**config.mk**
```make
export PLATFORM = ihp-sg13g2
export DESIGN_NAME = tmod_cmd_slave
export DESIGN_NICKNAME = d
export VERILOG_FILES = /design/src/rtl/tmod_cmd_slave.sv
export SDC_FILE = /design/constraint.sdc
export NUM_CORES = 1
export LEC_CHECK = 0
export BUFFER_PORTS_ARGS = -buffer_cell sg13g2_buf_2
export CORE_MARGIN = 22
export CORE_UTILIZATION = 25
export DETAILED_ROUTE_END_ITERATION = 7
export PLACE_DENSITY = 0.37
export SLEW_MARGIN = 20
export SYNTH_ARGS = -nofsm -noshare
export SYNTH_HDL_FRONTEND = slang
export SYNTH_SLANG_ARGS = --single-unit
```
**constraint.sdc**
```tcl
create_clock -name clk -period 3.4 [get_ports clk]
set_input_delay 0.34 -clock clk [delete_from_list [all_inputs] [get_ports clk]]
set_output_delay 0.34 -clock clk [all_outputs]
set_load 0.02 [all_outputs]
```
**src/rtl/tmod_cmd_slave.sv**
```systemverilog
// ============================================================================
// Module   : tmod_cmd_slave
// Brief    : Command-side slave of the temperature monitor bus. Tracks the
//            current/min/max sample, threshold alarms, and answers 4-bit
//            op / 8-bit operand commands with a registered status and result.
// Options  : TMOD_AVG_EN builds the 8-sample running average (op 7).
// Revision : 1.0 - initial release
// ============================================================================
`default_nettype none

module tmod_cmd_slave (
    input  logic       clk,
    input  logic       reset,
    input  logic [3:0] op,
    input  logic [7:0] opnd,
    input  logic [7:0] temp_in,
    input  logic       temp_strobe,
    output logic [1:0] status,
    output logic       valid,
    output logic       ready,
    output logic [7:0] data_out,
    output logic       alarm_hi,
    output logic       alarm_lo
);

    localparam logic [1:0] c_ST_OK     = 2'b00;
    localparam logic [1:0] c_ST_BADOP  = 2'b01;
    localparam logic [1:0] c_ST_RANGE  = 2'b10;
    localparam logic [1:0] c_ST_NODATA = 2'b11;

    localparam logic [3:0] c_OP_NOP      = 4'd0;
    localparam logic [3:0] c_OP_SET_HI   = 4'd1;
    localparam logic [3:0] c_OP_SET_LO   = 4'd2;
    localparam logic [3:0] c_OP_READ_CUR = 4'd3;
    localparam logic [3:0] c_OP_READ_MAX = 4'd4;
    localparam logic [3:0] c_OP_READ_MIN = 4'd5;
    localparam logic [3:0] c_OP_CLR      = 4'd6;
`ifdef TMOD_AVG_EN
    localparam logic [3:0] c_OP_READ_AVG = 4'd7;
`endif

    typedef enum logic [1:0] {
        IDLE = 2'd0,
        EXEC = 2'd1,
        RESP = 2'd2
    } state_t;

    state_t     state_q, state_d;
    logic [3:0] op_q, op_d;
    logic [7:0] opnd_q, opnd_d;
    logic [1:0] status_q, status_d;
    logic [7:0] data_q, data_d;
    logic [7:0] hi_thr_q, hi_thr_d;
    logic [7:0] lo_thr_q, lo_thr_d;
    logic       thr_wr_q, thr_wr_d;
    logic [7:0] cur_q, cur_d;
    logic [7:0] max_q, max_d;
    logic [7:0] min_q, min_d;
    logic       have_data_q, have_data_d;
    logic       alarm_hi_q, alarm_hi_d;
    logic       alarm_lo_q, alarm_lo_d;
    logic       w_clr;

`ifdef TMOD_AVG_EN
    logic [7:0]  hist_q [8];
    logic [7:0]  hist_d [8];
    logic [10:0] sum_q, sum_d;
    logic [3:0]  fill_q, fill_d;
`endif

    // Command FSM: accept in IDLE, execute and register the response in EXEC.
    always_comb begin
        state_d  = state_q;
        op_d     = op_q;
        opnd_d   = opnd_q;
        status_d = status_q;
        data_d   = data_q;
        hi_thr_d = hi_thr_q;
        lo_thr_d = lo_thr_q;
        thr_wr_d = 1'b0;
        w_clr    = 1'b0;
        case (state_q)
            IDLE: begin
                if (op != c_OP_NOP) begin
                    op_d    = op;
                    opnd_d  = opnd;
                    state_d = EXEC;
                end
            end
            EXEC: begin
                state_d  = RESP;
                status_d = c_ST_OK;
                data_d   = 8'h00;
                case (op_q)
                    c_OP_SET_HI: begin
                        if (opnd_q < lo_thr_q) begin
                            status_d = c_ST_RANGE;
                        end else begin
                            hi_thr_d = opnd_q;
                            thr_wr_d = 1'b1;
                        end
                    end
                    c_OP_SET_LO: begin
                        if (opnd_q > hi_thr_q) begin
                            status_d = c_ST_RANGE;
                        end else begin
                            lo_thr_d = opnd_q;
                            thr_wr_d = 1'b1;
                        end
                    end
                    c_OP_READ_CUR, c_OP_READ_MAX, c_OP_READ_MIN: begin
                        if (!have_data_q) begin
                            status_d = c_ST_NODATA;
                        end else if (op_q == c_OP_READ_CUR) begin
                            data_d = cur_q;
                        end else if (op_q == c_OP_READ_MAX) begin
                            data_d = max_q;
                        end else begin
                            data_d = min_q;
                        end
                    end
                    c_OP_CLR: begin
                        w_clr = 1'b1;
                    end
`ifdef TMOD_AVG_EN
                    c_OP_READ_AVG: begin
                        if (fill_q != 4'd8) begin
                            status_d = c_ST_NODATA;
                        end else begin
                            data_d = sum_q[10:3];
                        end
                    end
`endif
                    default: begin
                        status_d = c_ST_BADOP;
                    end
                endcase
            end
            RESP: begin
                state_d = IDLE;
            end
            default: begin
                state_d = IDLE;
            end
        endcase
    end

    // Sample path runs every cycle; a coincident clear beats the strobe
    // for the statistics but not for the current sample.
    always_comb begin
        cur_d       = cur_q;
        max_d       = max_q;
        min_d       = min_q;
        have_data_d = have_data_q;
        if (temp_strobe) begin
            cur_d = temp_in;
        end
        if (w_clr) begin
            max_d       = 8'h00;
            min_d       = 8'hFF;
            have_data_d = 1'b0;
        end else if (temp_strobe) begin
            max_d       = (temp_in > max_q) ? temp_in : max_q;
            min_d       = (temp_in < min_q) ? temp_in : min_q;
            have_data_d = 1'b1;
        end
    end

    always_comb begin
        alarm_hi_d = alarm_hi_q;
        alarm_lo_d = alarm_lo_q;
        if (w_clr) begin
            alarm_hi_d = 1'b0;
            alarm_lo_d = 1'b0;
        end else if (temp_strobe) begin
            alarm_hi_d = (temp_in > hi_thr_q);
            alarm_lo_d = (temp_in < lo_thr_q);
        end else if (thr_wr_q && have_data_q) begin
            alarm_hi_d = (cur_q > hi_thr_q);
            alarm_lo_d = (cur_q < lo_thr_q);
        end else if (!have_data_q) begin
            alarm_hi_d = 1'b0;
            alarm_lo_d = 1'b0;
        end
    end

`ifdef TMOD_AVG_EN
    // Running sum tracks the eight history slots; empty slots hold zero.
    always_comb begin
        for (int i = 0; i < 8; i++) begin
            hist_d[i] = hist_q[i];
        end
        sum_d  = sum_q;
        fill_d = fill_q;
        if (w_clr) begin
            for (int i = 0; i < 8; i++) begin
                hist_d[i] = 8'h00;
            end
            sum_d  = 11'd0;
            fill_d = 4'd0;
        end else if (temp_strobe) begin
            hist_d[0] = temp_in;
            for (int i = 1; i < 8; i++) begin
                hist_d[i] = hist_q[i-1];
            end
            sum_d  = sum_q + {3'b000, temp_in} - {3'b000, hist_q[7]};
            fill_d = (fill_q == 4'd8) ? fill_q : fill_q + 4'd1;
        end
    end

    always_ff @(posedge clk) begin
        if (reset) begin
            for (int i = 0; i < 8; i++) begin
                hist_q[i] <= 8'h00;
            end
            sum_q  <= 11'd0;
            fill_q <= 4'd0;
        end else begin
            for (int i = 0; i < 8; i++) begin
                hist_q[i] <= hist_d[i];
            end
            sum_q  <= sum_d;
            fill_q <= fill_d;
        end
    end
`endif

    always_ff @(posedge clk) begin
        if (reset) begin
            state_q     <= IDLE;
            op_q        <= 4'd0;
            opnd_q      <= 8'h00;
            status_q    <= c_ST_OK;
            data_q      <= 8'h00;
            hi_thr_q    <= 8'hFF;
            lo_thr_q    <= 8'h00;
            thr_wr_q    <= 1'b0;
            cur_q       <= 8'h00;
            max_q       <= 8'h00;
            min_q       <= 8'hFF;
            have_data_q <= 1'b0;
            alarm_hi_q  <= 1'b0;
            alarm_lo_q  <= 1'b0;
        end else begin
            state_q     <= state_d;
            op_q        <= op_d;
            opnd_q      <= opnd_d;
            status_q    <= status_d;
            data_q      <= data_d;
            hi_thr_q    <= hi_thr_d;
            lo_thr_q    <= lo_thr_d;
            thr_wr_q    <= thr_wr_d;
            cur_q       <= cur_d;
            max_q       <= max_d;
            min_q       <= min_d;
            have_data_q <= have_data_d;
            alarm_hi_q  <= alarm_hi_d;
            alarm_lo_q  <= alarm_lo_d;
        end
    end

    assign ready    = (state_q == IDLE);
    assign valid    = (state_q == RESP);
    assign status   = status_q;
    assign data_out = data_q;
    assign alarm_hi = alarm_hi_q;
    assign alarm_lo = alarm_lo_q;

endmodule

`default_nettype wire
```
# After elaboration in Yosys (flattened, before gate mapping)
# Cells that the tools add are included.
# totals
ff_bits	68
wordCells	66
romBits	0
ramBits	0
in_bits	23
out_inout_bits	14
n_memories	0
latch_bits	0
# op_classes
n_bitwise	3
n_div	0
n_lt_le_gt_ge	8
shifts	0
add_sub_neg	0
n_mux	20
n_eq_ne	10
n_reduce_logical	11
multipliers	0
# op_table
op	count
$gt 8x8->1	4
$lt 8x8->1	4
$mux 8	4
$eq 4x3->1 const B	3
$mux 1	9
$eq 4x2->1 const B	2
$mux 2	4
$pmux 2 s4	1
$reduce_and 2->1	3
$reduce_and 3->1	2
$eq 4x1->1 const B	1
$pmux 2 s2	1
$reduce_bool 4->1	1
$reduce_or 2->1	2
$ne 3x2->1 const B	1
$not 1->1	3
$reduce_or 3->1	1
$eq 2x1->1 const B	1
$eq 2x2->1 const B	1
$logic_not 2->1	1
$ne 2x1->1 const B	1
$pmux 1 s2	1
$logic_and 1x1->1	1

# Depth between registers and ports, before layout
# Gate-level depths: netlist (run 1).
# depth
ltp_word	5
ltp_mapped	10
ltp_nobuf	7

# Worst setup path before layout (run 1)
# No wires, ideal clock.
# synth_path
path_kind	input port to flip-flop
from	input temp_in[3]
to	register max_q[5]
setup_slack_ps	2054
setup_ps	125
stages	9
n_path_buf	2
t_arrival_ps	1221
required_ps	3275
path_cell_list	buf_16 > or2_1 > a221oi_1 > a221oi_1 > nor3_1 > o21ai_1 > buf_8 > nand2b_1 > nand3_1
# synth_between
elab_chain_cells	2
# synth_lines
element	line_no	rtl
start: declaration	16	input logic [7:0] temp_in,
$gt 8x8->1	163	max_d = (temp_in > max_q) ? temp_in : max_q;
$reduce_and 2->1 (no source line)	-	
end signal: assignment	254	max_q <= max_d;
end: declaration	57	logic [7:0] max_q, max_d;
# No other way between the ends.
# A chain may end at the register's enable or synchronous reset.

# Worst setup path after layout (run 1)
# layout_path
from	register op_q[0]
to	register hi_thr_q[2]
# layout_between
elab_chain_cells	2
# layout_lines
element	line_no	rtl
start: declaration	49	logic [3:0] op_q, op_d;
start signal: assignment	246	op_q <= op_d;
$eq 4x1->1	94	case (op_q)
$reduce_and 3->1 (no source line)	-	
end signal: assignment	250	hi_thr_q <= hi_thr_d;
end: declaration	53	logic [7:0] hi_thr_q, hi_thr_d;
# No other way between the ends.

==> results.yml, run 1 <==
run_status:
  status: "finished with violations"
  violations: "max-fanout violations"
placed_design:
  gp_congestion: 0.4989
  preCtsSetupSlack_ns: 1.553
  io_buffers: 36
  hpwl_mm: 14.70
logic_synthesis:
  syn_inst: 597
  synth_top_area_share_pct: 40.44
  yosysTopAreaCell: "dfrbpq_1"
  synth.most_common_cell: "nand2_1"
  seq_area_frac_synth_pct: 40.44
  synth-seq-cells: 68
  ys_warn_count: 1
  synth_cell_type_count: 32
  netlist_top_cells_area: "dfrbpq_1, nand2_1, a21oi_1"
  avgSynthCellArea_um2: 13.80
  syn_area_mm2: 0.008239
  yosys_most_used_dff: "dfrbpq_1"
  synth_common_cells: "nand2_1, dfrbpq_1, a21oi_1"
sta:
  worst_pin_slew_ns: 0.4463
  final-setup-viol-count: 0
  tns_ns: 0
  slew_headroom_pct: 82.20
  period_share_pct: 51.20
  finalClockSkew_ns: 0.01020
  drv_fanout: 1
  setup_ws_ns: 1.659
  timing.hold.ws_ns: 0.1909
  timing.final.max_slew_violations: 0
  hold_viol_final: 0
  min_period_ns: 1.741
  rsz0062_at_grt: "no"
  max_freq_ghz: 0.5744
clock_network:
  cts_setup_buffers: 0
  root_buffer: "buf_8"
  clkSinkCount: 68
  cts_hold_buffers: 0
  cts_tree: "done"
  clock_latency_ns: 0.31
  htreeDepth: 4
  cts_made_buffers: 17
  cts.clk_slew.worst_paths_ns: 0.03
  post_cts_resize_count: 0
  clk_path_buf_depth: 2
grt:
  grt_first_pass_wirelength_mm: 29.29
  grt_max_degree: 17
  grt_overflow: 0
  grt.total_usage_pct: 5.169
  grt_pass1_vias: 4343
  antenna_found_initial: 0
floorplanning:
  taps: 0
  die_h_um: 225.5
  ios: 37
  die_x_um: 225.5
  std_cell_rows: 47
  die_area_mm2: 0.05087
  start_util_pct: 25.56
  coreArea_mm2: 0.03223
worst_setup_path:
  worstSetupPathType: "reg -> reg"
  slowest_stage: "o21ai_1"
  cp-end-kind: "flop"
  required_ns: 3.57
  path_common_cell: "o21ai_1"
  worstPathArrival_ns: 1.91
  cpPeakStageDelay_ns: 0.46
  path_max_fanout: 8
  start_kind: "flop"
  crit_chain: "inv_1 -> nor4_2 -> nor2b_2 -> o21ai_1 -> o21ai_1 -> a221oi_1 -> o21ai_1"
detailed_routing:
  drtIter0Drc: 116
  avgRoutedWirePerCell_um: 26.50
  vias: 4060
  drc: 0
  viasPerCell: 5.792
  final_antenna_net_count: 0
  drt_wl_total_mm: 18.58
  first_pass_iters: 4
layout:
  fin_nets: 714
  fill_cells: 2244
  regArea_mm2: 0.003331
  diodes: 0
  multi_input_area_mm2: 0.004062
  syn_to_final_growth_pct: 15.00
  drive_gt1_share_pct: 7.989
power_and_ir_drop:
  clkPwrFrac_pct: 42.7
  p_leak_nw: 1453
  power_frac_comb_pct: 9.4
  p_per_area_mw_per_mm2: 255.0
  swShare_pct: 20.26
  ir_worst_vdd_v: 0.006279
  p_int_mw: 1.925
  power.share.sequential_pct: 47.9
  p_switching_uw: 489.5
worst_hold_path:
  hold_class: "in -> reg"
job:
  maxCapViolations: 0
-- sequential cells by signal (all words and copies together), names as in the netlist --
register and cells:
lo_thr_q 8, data_out 8, max_q 8, status 2, hi_thr_q 8, state_q 2
have_data_q 1, min_q 8, alarm_lo 1, thr_wr_q 1, cur_q 8, op_q 4
alarm_hi 1, opnd_q 8
-- worst paths after layout --
kind | slack, ns | cells after the start | endpoint | start
worst max-delay path | 1.66 | 7 | hi_thr_q[2] | op_q[0]
worst max register to register | 1.66 | 7 | hi_thr_q[2] | op_q[0]
worst min register to register | 0.31 | 2 | status[0] | status[0]
worst min-delay path | 0.19 | 2 | lo_thr_q[7] | reset
-- per-layer routing --
layer	global-route usage, %	wire length [um]	share of wire [%]	up-vias
Metal5	0	0	0	-
Metal4	0	111	0.60	0
Metal3	9.236	9160	49	34
Metal2	11.66	9305	50	1830
Metal1	-	-	-	2196
-- metrics by stage --
stage	util, %	cells	instance area (um^2)	power (mW)
6_report	29.39	701	9475	2.416
5_1_grt	29.39	701	9475	2.522
4_1_cts	29.39	701	9475	2.442
3_5_place_dp	26.87	672	8660	1.395
3_3_place_gp	26.87	672	8660	1.394
2_1_floorplan	-	664	8725	1.341
-- area by class of cell --
type,instances,area share [%]
Tie cell,68,5.209
Clock buffer,17,7.909
Inverter,47,2.719
Sequential cell,68,35.16
Clock inverter,12,0.6894
Multi-Input combinational cell,427,42.88
Timing Repair Buffer,62,5.439
-- power by group through the flow --
stage | clock network, mW | logic [mW] | registers [mW]
floorplan | 0 | 0.196 | 1.15
global placement | 0 | 0.228 | 1.17
detailed placement | 0 | 0.229 | 1.17
CTS | 1.05 | 0.230 | 1.16
global route | 1.10 | 0.260 | 1.16
finish | 1.03 | 0.228 | 1.16
-- layout by cell type, fill, tap and decap left out, types with 5 or more instances in the layout --
master / instances
and3_1: 8
xor2_1: 5
and2_1: 12
buf_2: 36
nand2_1: 75
a21o_1: 6
nor3_1: 15
dfrbpq_1: 68
nand3_1: 25
mux2_1: 13
a21oi_1: 52
a22oi_1: 28
buf_1: 26
or2_1: 7
nand2b_1: 34
o21ai_1: 44
a221oi_1: 17
nor2_1: 45
inv_1: 58
buf_16: 16
nor2b_1: 24
tiehi: 68
-- worst max-delay path, delay by kind of cell (launching register included) --
family / cells / cell delay (ns)
buf+inv: 1 / 0.07
flops: 1 / 0.26
simple gates: 2 / 0.33
compound gates: 4 / 0.95
-- cells by family (layout without fill, tap and decap cells) --
logic type      Yosys count  count (layout)  synth area share [%]
flops                    68              68                 40.44
xor+xnor                  9               9                 1.586
simple gates            258             258                 26.67
other cells               1              68               0.08810
mux                      13              13                 2.863
buf+inv                 101             138                 10.18
compound gates          147             147                 18.18
No activity file was read; power rests on OpenSTA's default activity.
==> run 2, diff against run 1 <==
--- a/config.mk
+++ b/config.mk
@@ -5,11 +5,12 @@
 export SDC_FILE = /design/constraint.sdc
 export NUM_CORES = 1
 export LEC_CHECK = 0
+export ABC_AREA = 1
 export BUFFER_PORTS_ARGS = -buffer_cell sg13g2_buf_2
 export CORE_MARGIN = 22
 export CORE_UTILIZATION = 25
 export DETAILED_ROUTE_END_ITERATION = 7
-export PLACE_DENSITY = 0.37
+export PLACE_DENSITY = 0.38
 export SLEW_MARGIN = 20
 export SYNTH_ARGS = -nofsm -noshare
 export SYNTH_HDL_FRONTEND = slang
==> constraint.sdc (replaced) <==
create_clock -name clk -period 1.4 [get_ports clk]
set_input_delay 0.14 -clock clk [delete_from_list [all_inputs] [get_ports clk]]
set_output_delay 0.14 -clock clk [all_outputs]
set_load 0.02 [all_outputs]
==> run 2 against run 1 <==
Net effect:
- the flow still finishes with violations (max-fanout violations)
- fmax up 37%
- total power increased by 150%
- die area shrank 4.9%
- setup slack got worse by 1.5 ns
- routed wire length is 1.4% lower
- synthesized area down 6.1%
- combinational power grew to 2.9 times the previous value
- worst hold slack worse by 0.15 ns
- cell count is 5.1% higher
- clock skew up 0.0015 ns
- critical path type unchanged
==> results.yml, run 2 <==
worst_setup_path:
  required_ns: 1.59
  crit_chain: "nand2b_2 -> nand4_1 -> nor2_1 -> nor2b_1 -> o21ai_1 -> buf_2 -> nand3_1 -> nand2_1 -> nor2_2"
  crit_family: "simple AND/OR/NAND/NOR gates"
  slowest_stage: "dfrbpq_1"
  worstPathArrival_ns: 1.45
  start_kind: "flop"
  worstSetupPathType: "reg -> reg"
  path_max_fanout: 8
  cp-end-kind: "flop"
  crit_buf_inv: 1
  cpPeakStageDelay_ns: 0.23
detailed_routing:
  drt_wl_total_mm: 18.32
  drtIter0Drc: 181
  final_antenna_net_count: 0
  viasPerCell: 5.535
  vias: 4079
  avgRoutedWirePerCell_um: 24.86
  drc: 0
  first_pass_iters: 4
sta:
  slew_headroom_pct: 91.25
  period_share_pct: 90.47
  timing.hold.ws_ns: 0.03810
  tns_ns: 0
  max_freq_ghz: 0.7895
  drv_fanout: 1
  rsz0062_at_grt: "no"
  min_period_ns: 1.267
  worst_pin_slew_ns: 0.2195
  finalClockSkew_ns: 0.01172
  setup_ws_ns: 0.1334
  hold_viol_final: 0
  final-setup-viol-count: 0
  timing.final.max_slew_violations: 0
layout:
  fin_nets: 750
  mostFrequentLayoutCell: "nand2_1"
  drive_gt1_share_pct: 14.52
  syn_to_final_growth_pct: 22.56
  fill_cells: 2110
  final_cell_mix: "nand2_1, inv_1, tiehi"
  diodes: 0
grt:
  grt_max_degree: 17
  grt_overflow: 0
  grt_first_pass_wirelength_mm: 28.05
  antenna_found_initial: 0
  grt_pass1_vias: 4171
  grt.total_usage_pct: 5.296
run_status:
  violations: "max-fanout violations"
  status: "finished with violations"
logic_synthesis:
  synth-seq-cells: 68
  netlist_top_cells_area: "dfrbpq_1, nand2_1, a21oi_1"
  synth_common_cells: "nand2_1, dfrbpq_1, inv_1"
  seq_area_frac_synth_pct: 43.06
  synth.most_common_cell: "nand2_1"
  yosysTopAreaCell: "dfrbpq_1"
  ys_warn_count: 1
  synth_cell_type_count: 28
  avgSynthCellArea_um2: 13.53
  syn_inst: 572
  synth_top_area_share_pct: 43.06
  syn_area_mm2: 0.007737
  yosys_most_used_dff: "dfrbpq_1"
power_and_ir_drop:
  p_per_area_mw_per_mm2: 633.7
  ir_worst_vdd_v: 0.009492
  p_leak_nw: 1352
placed_design:
  io_buffers: 36
  hpwl_mm: 14.93
  preCtsSetupSlack_ns: 0.05117
  gp_congestion: 0.4883
clock_network:
  cts_tree: "done"
  cts.clk_slew.worst_paths_ns: 0.03
  clkSinkCount: 68
  clock_latency_ns: 0.31
  root_buffer: "buf_8"
  clk_path_buf_depth: 2
  cts_made_buffers: 17
  htreeDepth: 4
floorplanning:
  die_x_um: 219.9
  die_area_mm2: 0.04836
  die_h_um: 219.9
  taps: 0
  coreArea_mm2: 0.03055
  ios: 37
  std_cell_rows: 46
  start_util_pct: 25.33
worst_hold_path:
  hold_class: "in -> reg"
job:
  maxCapViolations: 0
## run 2: cell types whose count changed after synthesis, sizes merged, moves of 20 or more
cell    before  now
nand3       25   45
nand2       75  117
inv         47   69
buf         54   28
nor2        45   65
nor2b       25    4
nand2b      34    7
## run 2: stage by stage
step	power (mW)	util [%]	cell area, um^2	instances
after global placement	3.525	27.87	8515	700
after floorplan	3.330	-	8223	639
final	6.009	31.04	9482	737
after global routing	6.282	31.04	9482	737
after CTS	6.052	30.54	9330	729
after detailed placement	3.530	27.87	8515	700
## run 2: cell families (layout without fill, tap and decap cells)
group                  after synthesis  count (layout)  synth area share (%)
flip-flops                          68              68                 43.06
other                                1              68               0.09382
AO/OA/AOI/OAI                      138             138                 16.94
buffers and inverters               97             195                 11.07
AND/OR/NAND/NOR                    268             268                 28.83
## run 2: worst paths after layout
path / from / endpoint / slack, ns / depth (start not counted)
worst max-delay path: max_q[2] / max_q[0] / 0.13 / 9
worst min-delay path: opnd[2] / opnd_q[2] / 0.04 / 3
worst max register to register: max_q[2] / max_q[0] / 0.13 / 9
worst min register to register: status[0] / status[0] / 0.30 / 2
## run 2: repair_timing
| item | CTS | global route |
|---|---|---|
| gates resized for setup | 0 | 15 |
| endpoints found under the hold margin | 0 | 6 |
| endpoints found under the setup margin | 0 | 28 |
| setup buffers | 0 | 2 |
| hold buffers | 0 | 6 |
## run 2: layer usage
layer	up-vias	routed length, um	track usage (%)
Metal5	-	0	0
Metal4	0	442	0.1656
Metal3	92	7978	8.519
Metal2	1780	9899	13.02
Metal1	2207	-	-
## run 2: area by class of cell
cell class,count,area [um^2],area share (%)
timing repair buffer,97,849.1,8.955
clock inverter,12,65.32,0.6889
multi-input combinational,406,3558,37.52
inverter,69,428.2,4.516
clock buffer,17,749.3,7.903
tie,68,493.5,5.205
sequential,68,3339,35.21
## run 2: where the power goes
group          switching, mW  internal, mW
Sequential            0.0913          2.77
Clock                  0.752          1.74
Combinational          0.415         0.238
## run 2: tightest hold or removal path: cells and delay by family
kind | cells | cell delay [ns]
AO/OA/AOI/OAI | 2 | 0.11
buffers and inverters | 1 | 0.06
==> run 3, diff against run 2 <==
--- a/config.mk
+++ b/config.mk
@@ -11,6 +11,7 @@
 export CORE_UTILIZATION = 25
 export DETAILED_ROUTE_END_ITERATION = 7
 export PLACE_DENSITY = 0.38
+export RECOVER_POWER = 25
 export SLEW_MARGIN = 20
 export SYNTH_ARGS = -nofsm -noshare
 export SYNTH_HDL_FRONTEND = slang
==> run 3 against run 2 <==
Net effect:
- the flow still finishes with violations (max-fanout violations)
- critical path depth did not move
- register-to-register slack barely moved
- via count barely moved
- routed wire length barely moved
- worst hold slack barely moved
- largest cell class unchanged
- highest routed layer unchanged
==> results.yml, run 3 (synthesized netlist as in run 2, its figures left out) <==
run_status:
  status: "finished with violations"
  violations: "max-fanout violations"
grt:
  grt_first_pass_wirelength_mm: 28.05
  grt.total_usage_pct: 5.296
  grt_overflow: 0
  grt_pass1_vias: 4171
  grt_max_degree: 17
  antenna_found_initial: 0
detailed_routing:
  final_antenna_net_count: 0
  avgRoutedWirePerCell_um: 24.85
  vias: 4082
  wl_metal4_um: 439
  first_pass_iters: 4
  viasPerCell: 5.539
  top_layer: "Metal4"
  metal3_length_mm: 7.983
  drc: 0
  metal2_length_mm: 9.893
  drtIter0Drc: 195
  drt_wl_total_mm: 18.32
sta:
  slew_headroom_pct: 91.23
  drv_fanout: 1
  setup_ws_ns: 0.1408
  tns_ns: 0
  min_period_ns: 1.259
  period_share_pct: 89.94
  final-setup-viol-count: 0
  worst_pin_slew_ns: 0.2199
  timing.final.max_slew_violations: 0
  rsz0062_at_grt: "no"
  finalClockSkew_ns: 0.01164
  hold_viol_final: 0
  max_freq_ghz: 0.7942
worst_setup_path:
  required_ns: 1.58
  ff2ff_setup_slack_ns: 0.14
  crit_chain: "nand2b_2 -> nand4_1 -> nor2_1 -> nor2b_1 -> o21ai_1 -> buf_2 -> nand3_1 -> nand2_1 -> nor2_2"
  start_kind: "flop"
  path_max_fanout: 8
  crit_family: "simple AND/OR/NAND/NOR gates"
  cpPeakStageDelay_ns: 0.23
  worstSetupPathType: "reg -> reg"
  reg2reg_from: "max_q[2]"
  worstPathArrival_ns: 1.44
  r2r-end: "max_q[0]"
  slowest_stage: "dfrbpq_1"
  crit_buf_inv: 1
  cp-end-kind: "flop"
  reg2regPathDepth: 9
floorplanning:
  die_x_um: 219.9
  std_cell_rows: 46
  start_util_pct: 25.33
  ios: 37
  coreArea_mm2: 0.03055
  taps: 0
  die_area_mm2: 0.04836
  die_h_um: 219.9
layout:
  mostFrequentLayoutCell: "nand2_1"
  syn_to_final_growth_pct: 22.21
  fill_cells: 2118
  multi_input_area_mm2: 0.003558
  drive_gt1_share_pct: 12.48
  fin_nets: 750
  regArea_mm2: 0.003339
  diodes: 0
  final_cell_mix: "nand2_1, inv_1, tiehi"
job:
  maxCapViolations: 0
placed_design:
  hpwl_mm: 14.93
  io_buffers: 36
  preCtsSetupSlack_ns: 0.05117
  gp_congestion: 0.4883
power_and_ir_drop:
  p_leak_nw: 1351
  p_total_mw: 6.001
  ir_worst_vdd_v: 0.009457
  p_per_area_mw_per_mm2: 634.7
clock_network:
  cts_tree: "done"
  cts.clk_slew.worst_paths_ns: 0.03
  root_buffer: "buf_8"
  clock_latency_ns: 0.31
  clkSinkCount: 68
  htreeDepth: 4
  cts_made_buffers: 17
  clk_path_buf_depth: 2
worst_hold_path:
  min-delay-start: "opnd[2]"
  hold_class: "in -> reg"
  whs_endpoint: "opnd_q[2]"
  hold_path_depth: 3
run 3: changes by cell type in the layout (fill, tap and decap cells not counted):
cell   change
buf_2     -15
buf_1     +15
run 3: how the worst max path moves through the flow:
stage	startpoint	end	slack, ns	depth (start not counted)
detailed placement	temp_in[2]	max_q[6]	0.05	10
global route	op_q[3]	data_out[5]	0.004	9
finish	max_q[2]	max_q[0]	0.14	9
floorplan	max_q[6]	max_q[3]	0.25	10
CTS	opnd_q[3]	lo_thr_q[3]	0.03	12
global placement	opnd_q[3]	lo_thr_q[1]	0.05	12
run 3: cell type report:
type	count	area share, %
clock buffers	17	7.926
tie cells	68	5.220
repair buffers	97	8.693
inverters	69	4.529
clock inverters	12	0.6908
multi-input cells	406	37.63
flip-flops and latches	68	35.31
run 3: worst reg2reg max path: cells and delay by family (launching register included):
| family | cells | stage delay (ns) |
|---|---|---|
| buffers and inverters | 1 | 0.16 |
| AOI/OAI and AO/OA | 1 | 0.12 |
| DFF | 1 | 0.23 |
| and+or+nand+nor | 7 | 0.64 |
run 3: metal layers:
| metal | track usage [%] | vias up |
|---|---|---|
| Metal2 | 13.02 | 1787 |
| Metal1 | - | 2208 |
| Metal5 | 0 | - |
| Metal4 | 0.1656 | 0 |
| Metal3 | 8.519 | 87 |
run 3: timing repair:
item | 4_1_cts | 5_1_grt
resized for setup | 0 | 15
setup endpoints to repair | 0 | 28
hold buffers | 0 | 6
setup buffers | 0 | 2
hold endpoints to repair | 0 | 6
run 3: metrics by stage:
step,utilization [%],hold slack (ns),area (um^2),cells
6_report,30.95,0.03827,9455,737
5_1_grt,30.95,0.0003310,9455,737
4_1_cts,30.54,0.001557,9330,729
3_5_place_dp,27.87,0.2979,8515,700
3_3_place_gp,27.87,0.3023,8515,700
2_1_floorplan,-,0.2545,8223,639
run 3: power breakdown:
group	internal, mW	total (mW)	switching, mW
registers	2.77	2.87	0.0908
clock network	1.74	2.49	0.751
logic	0.231	0.647	0.416
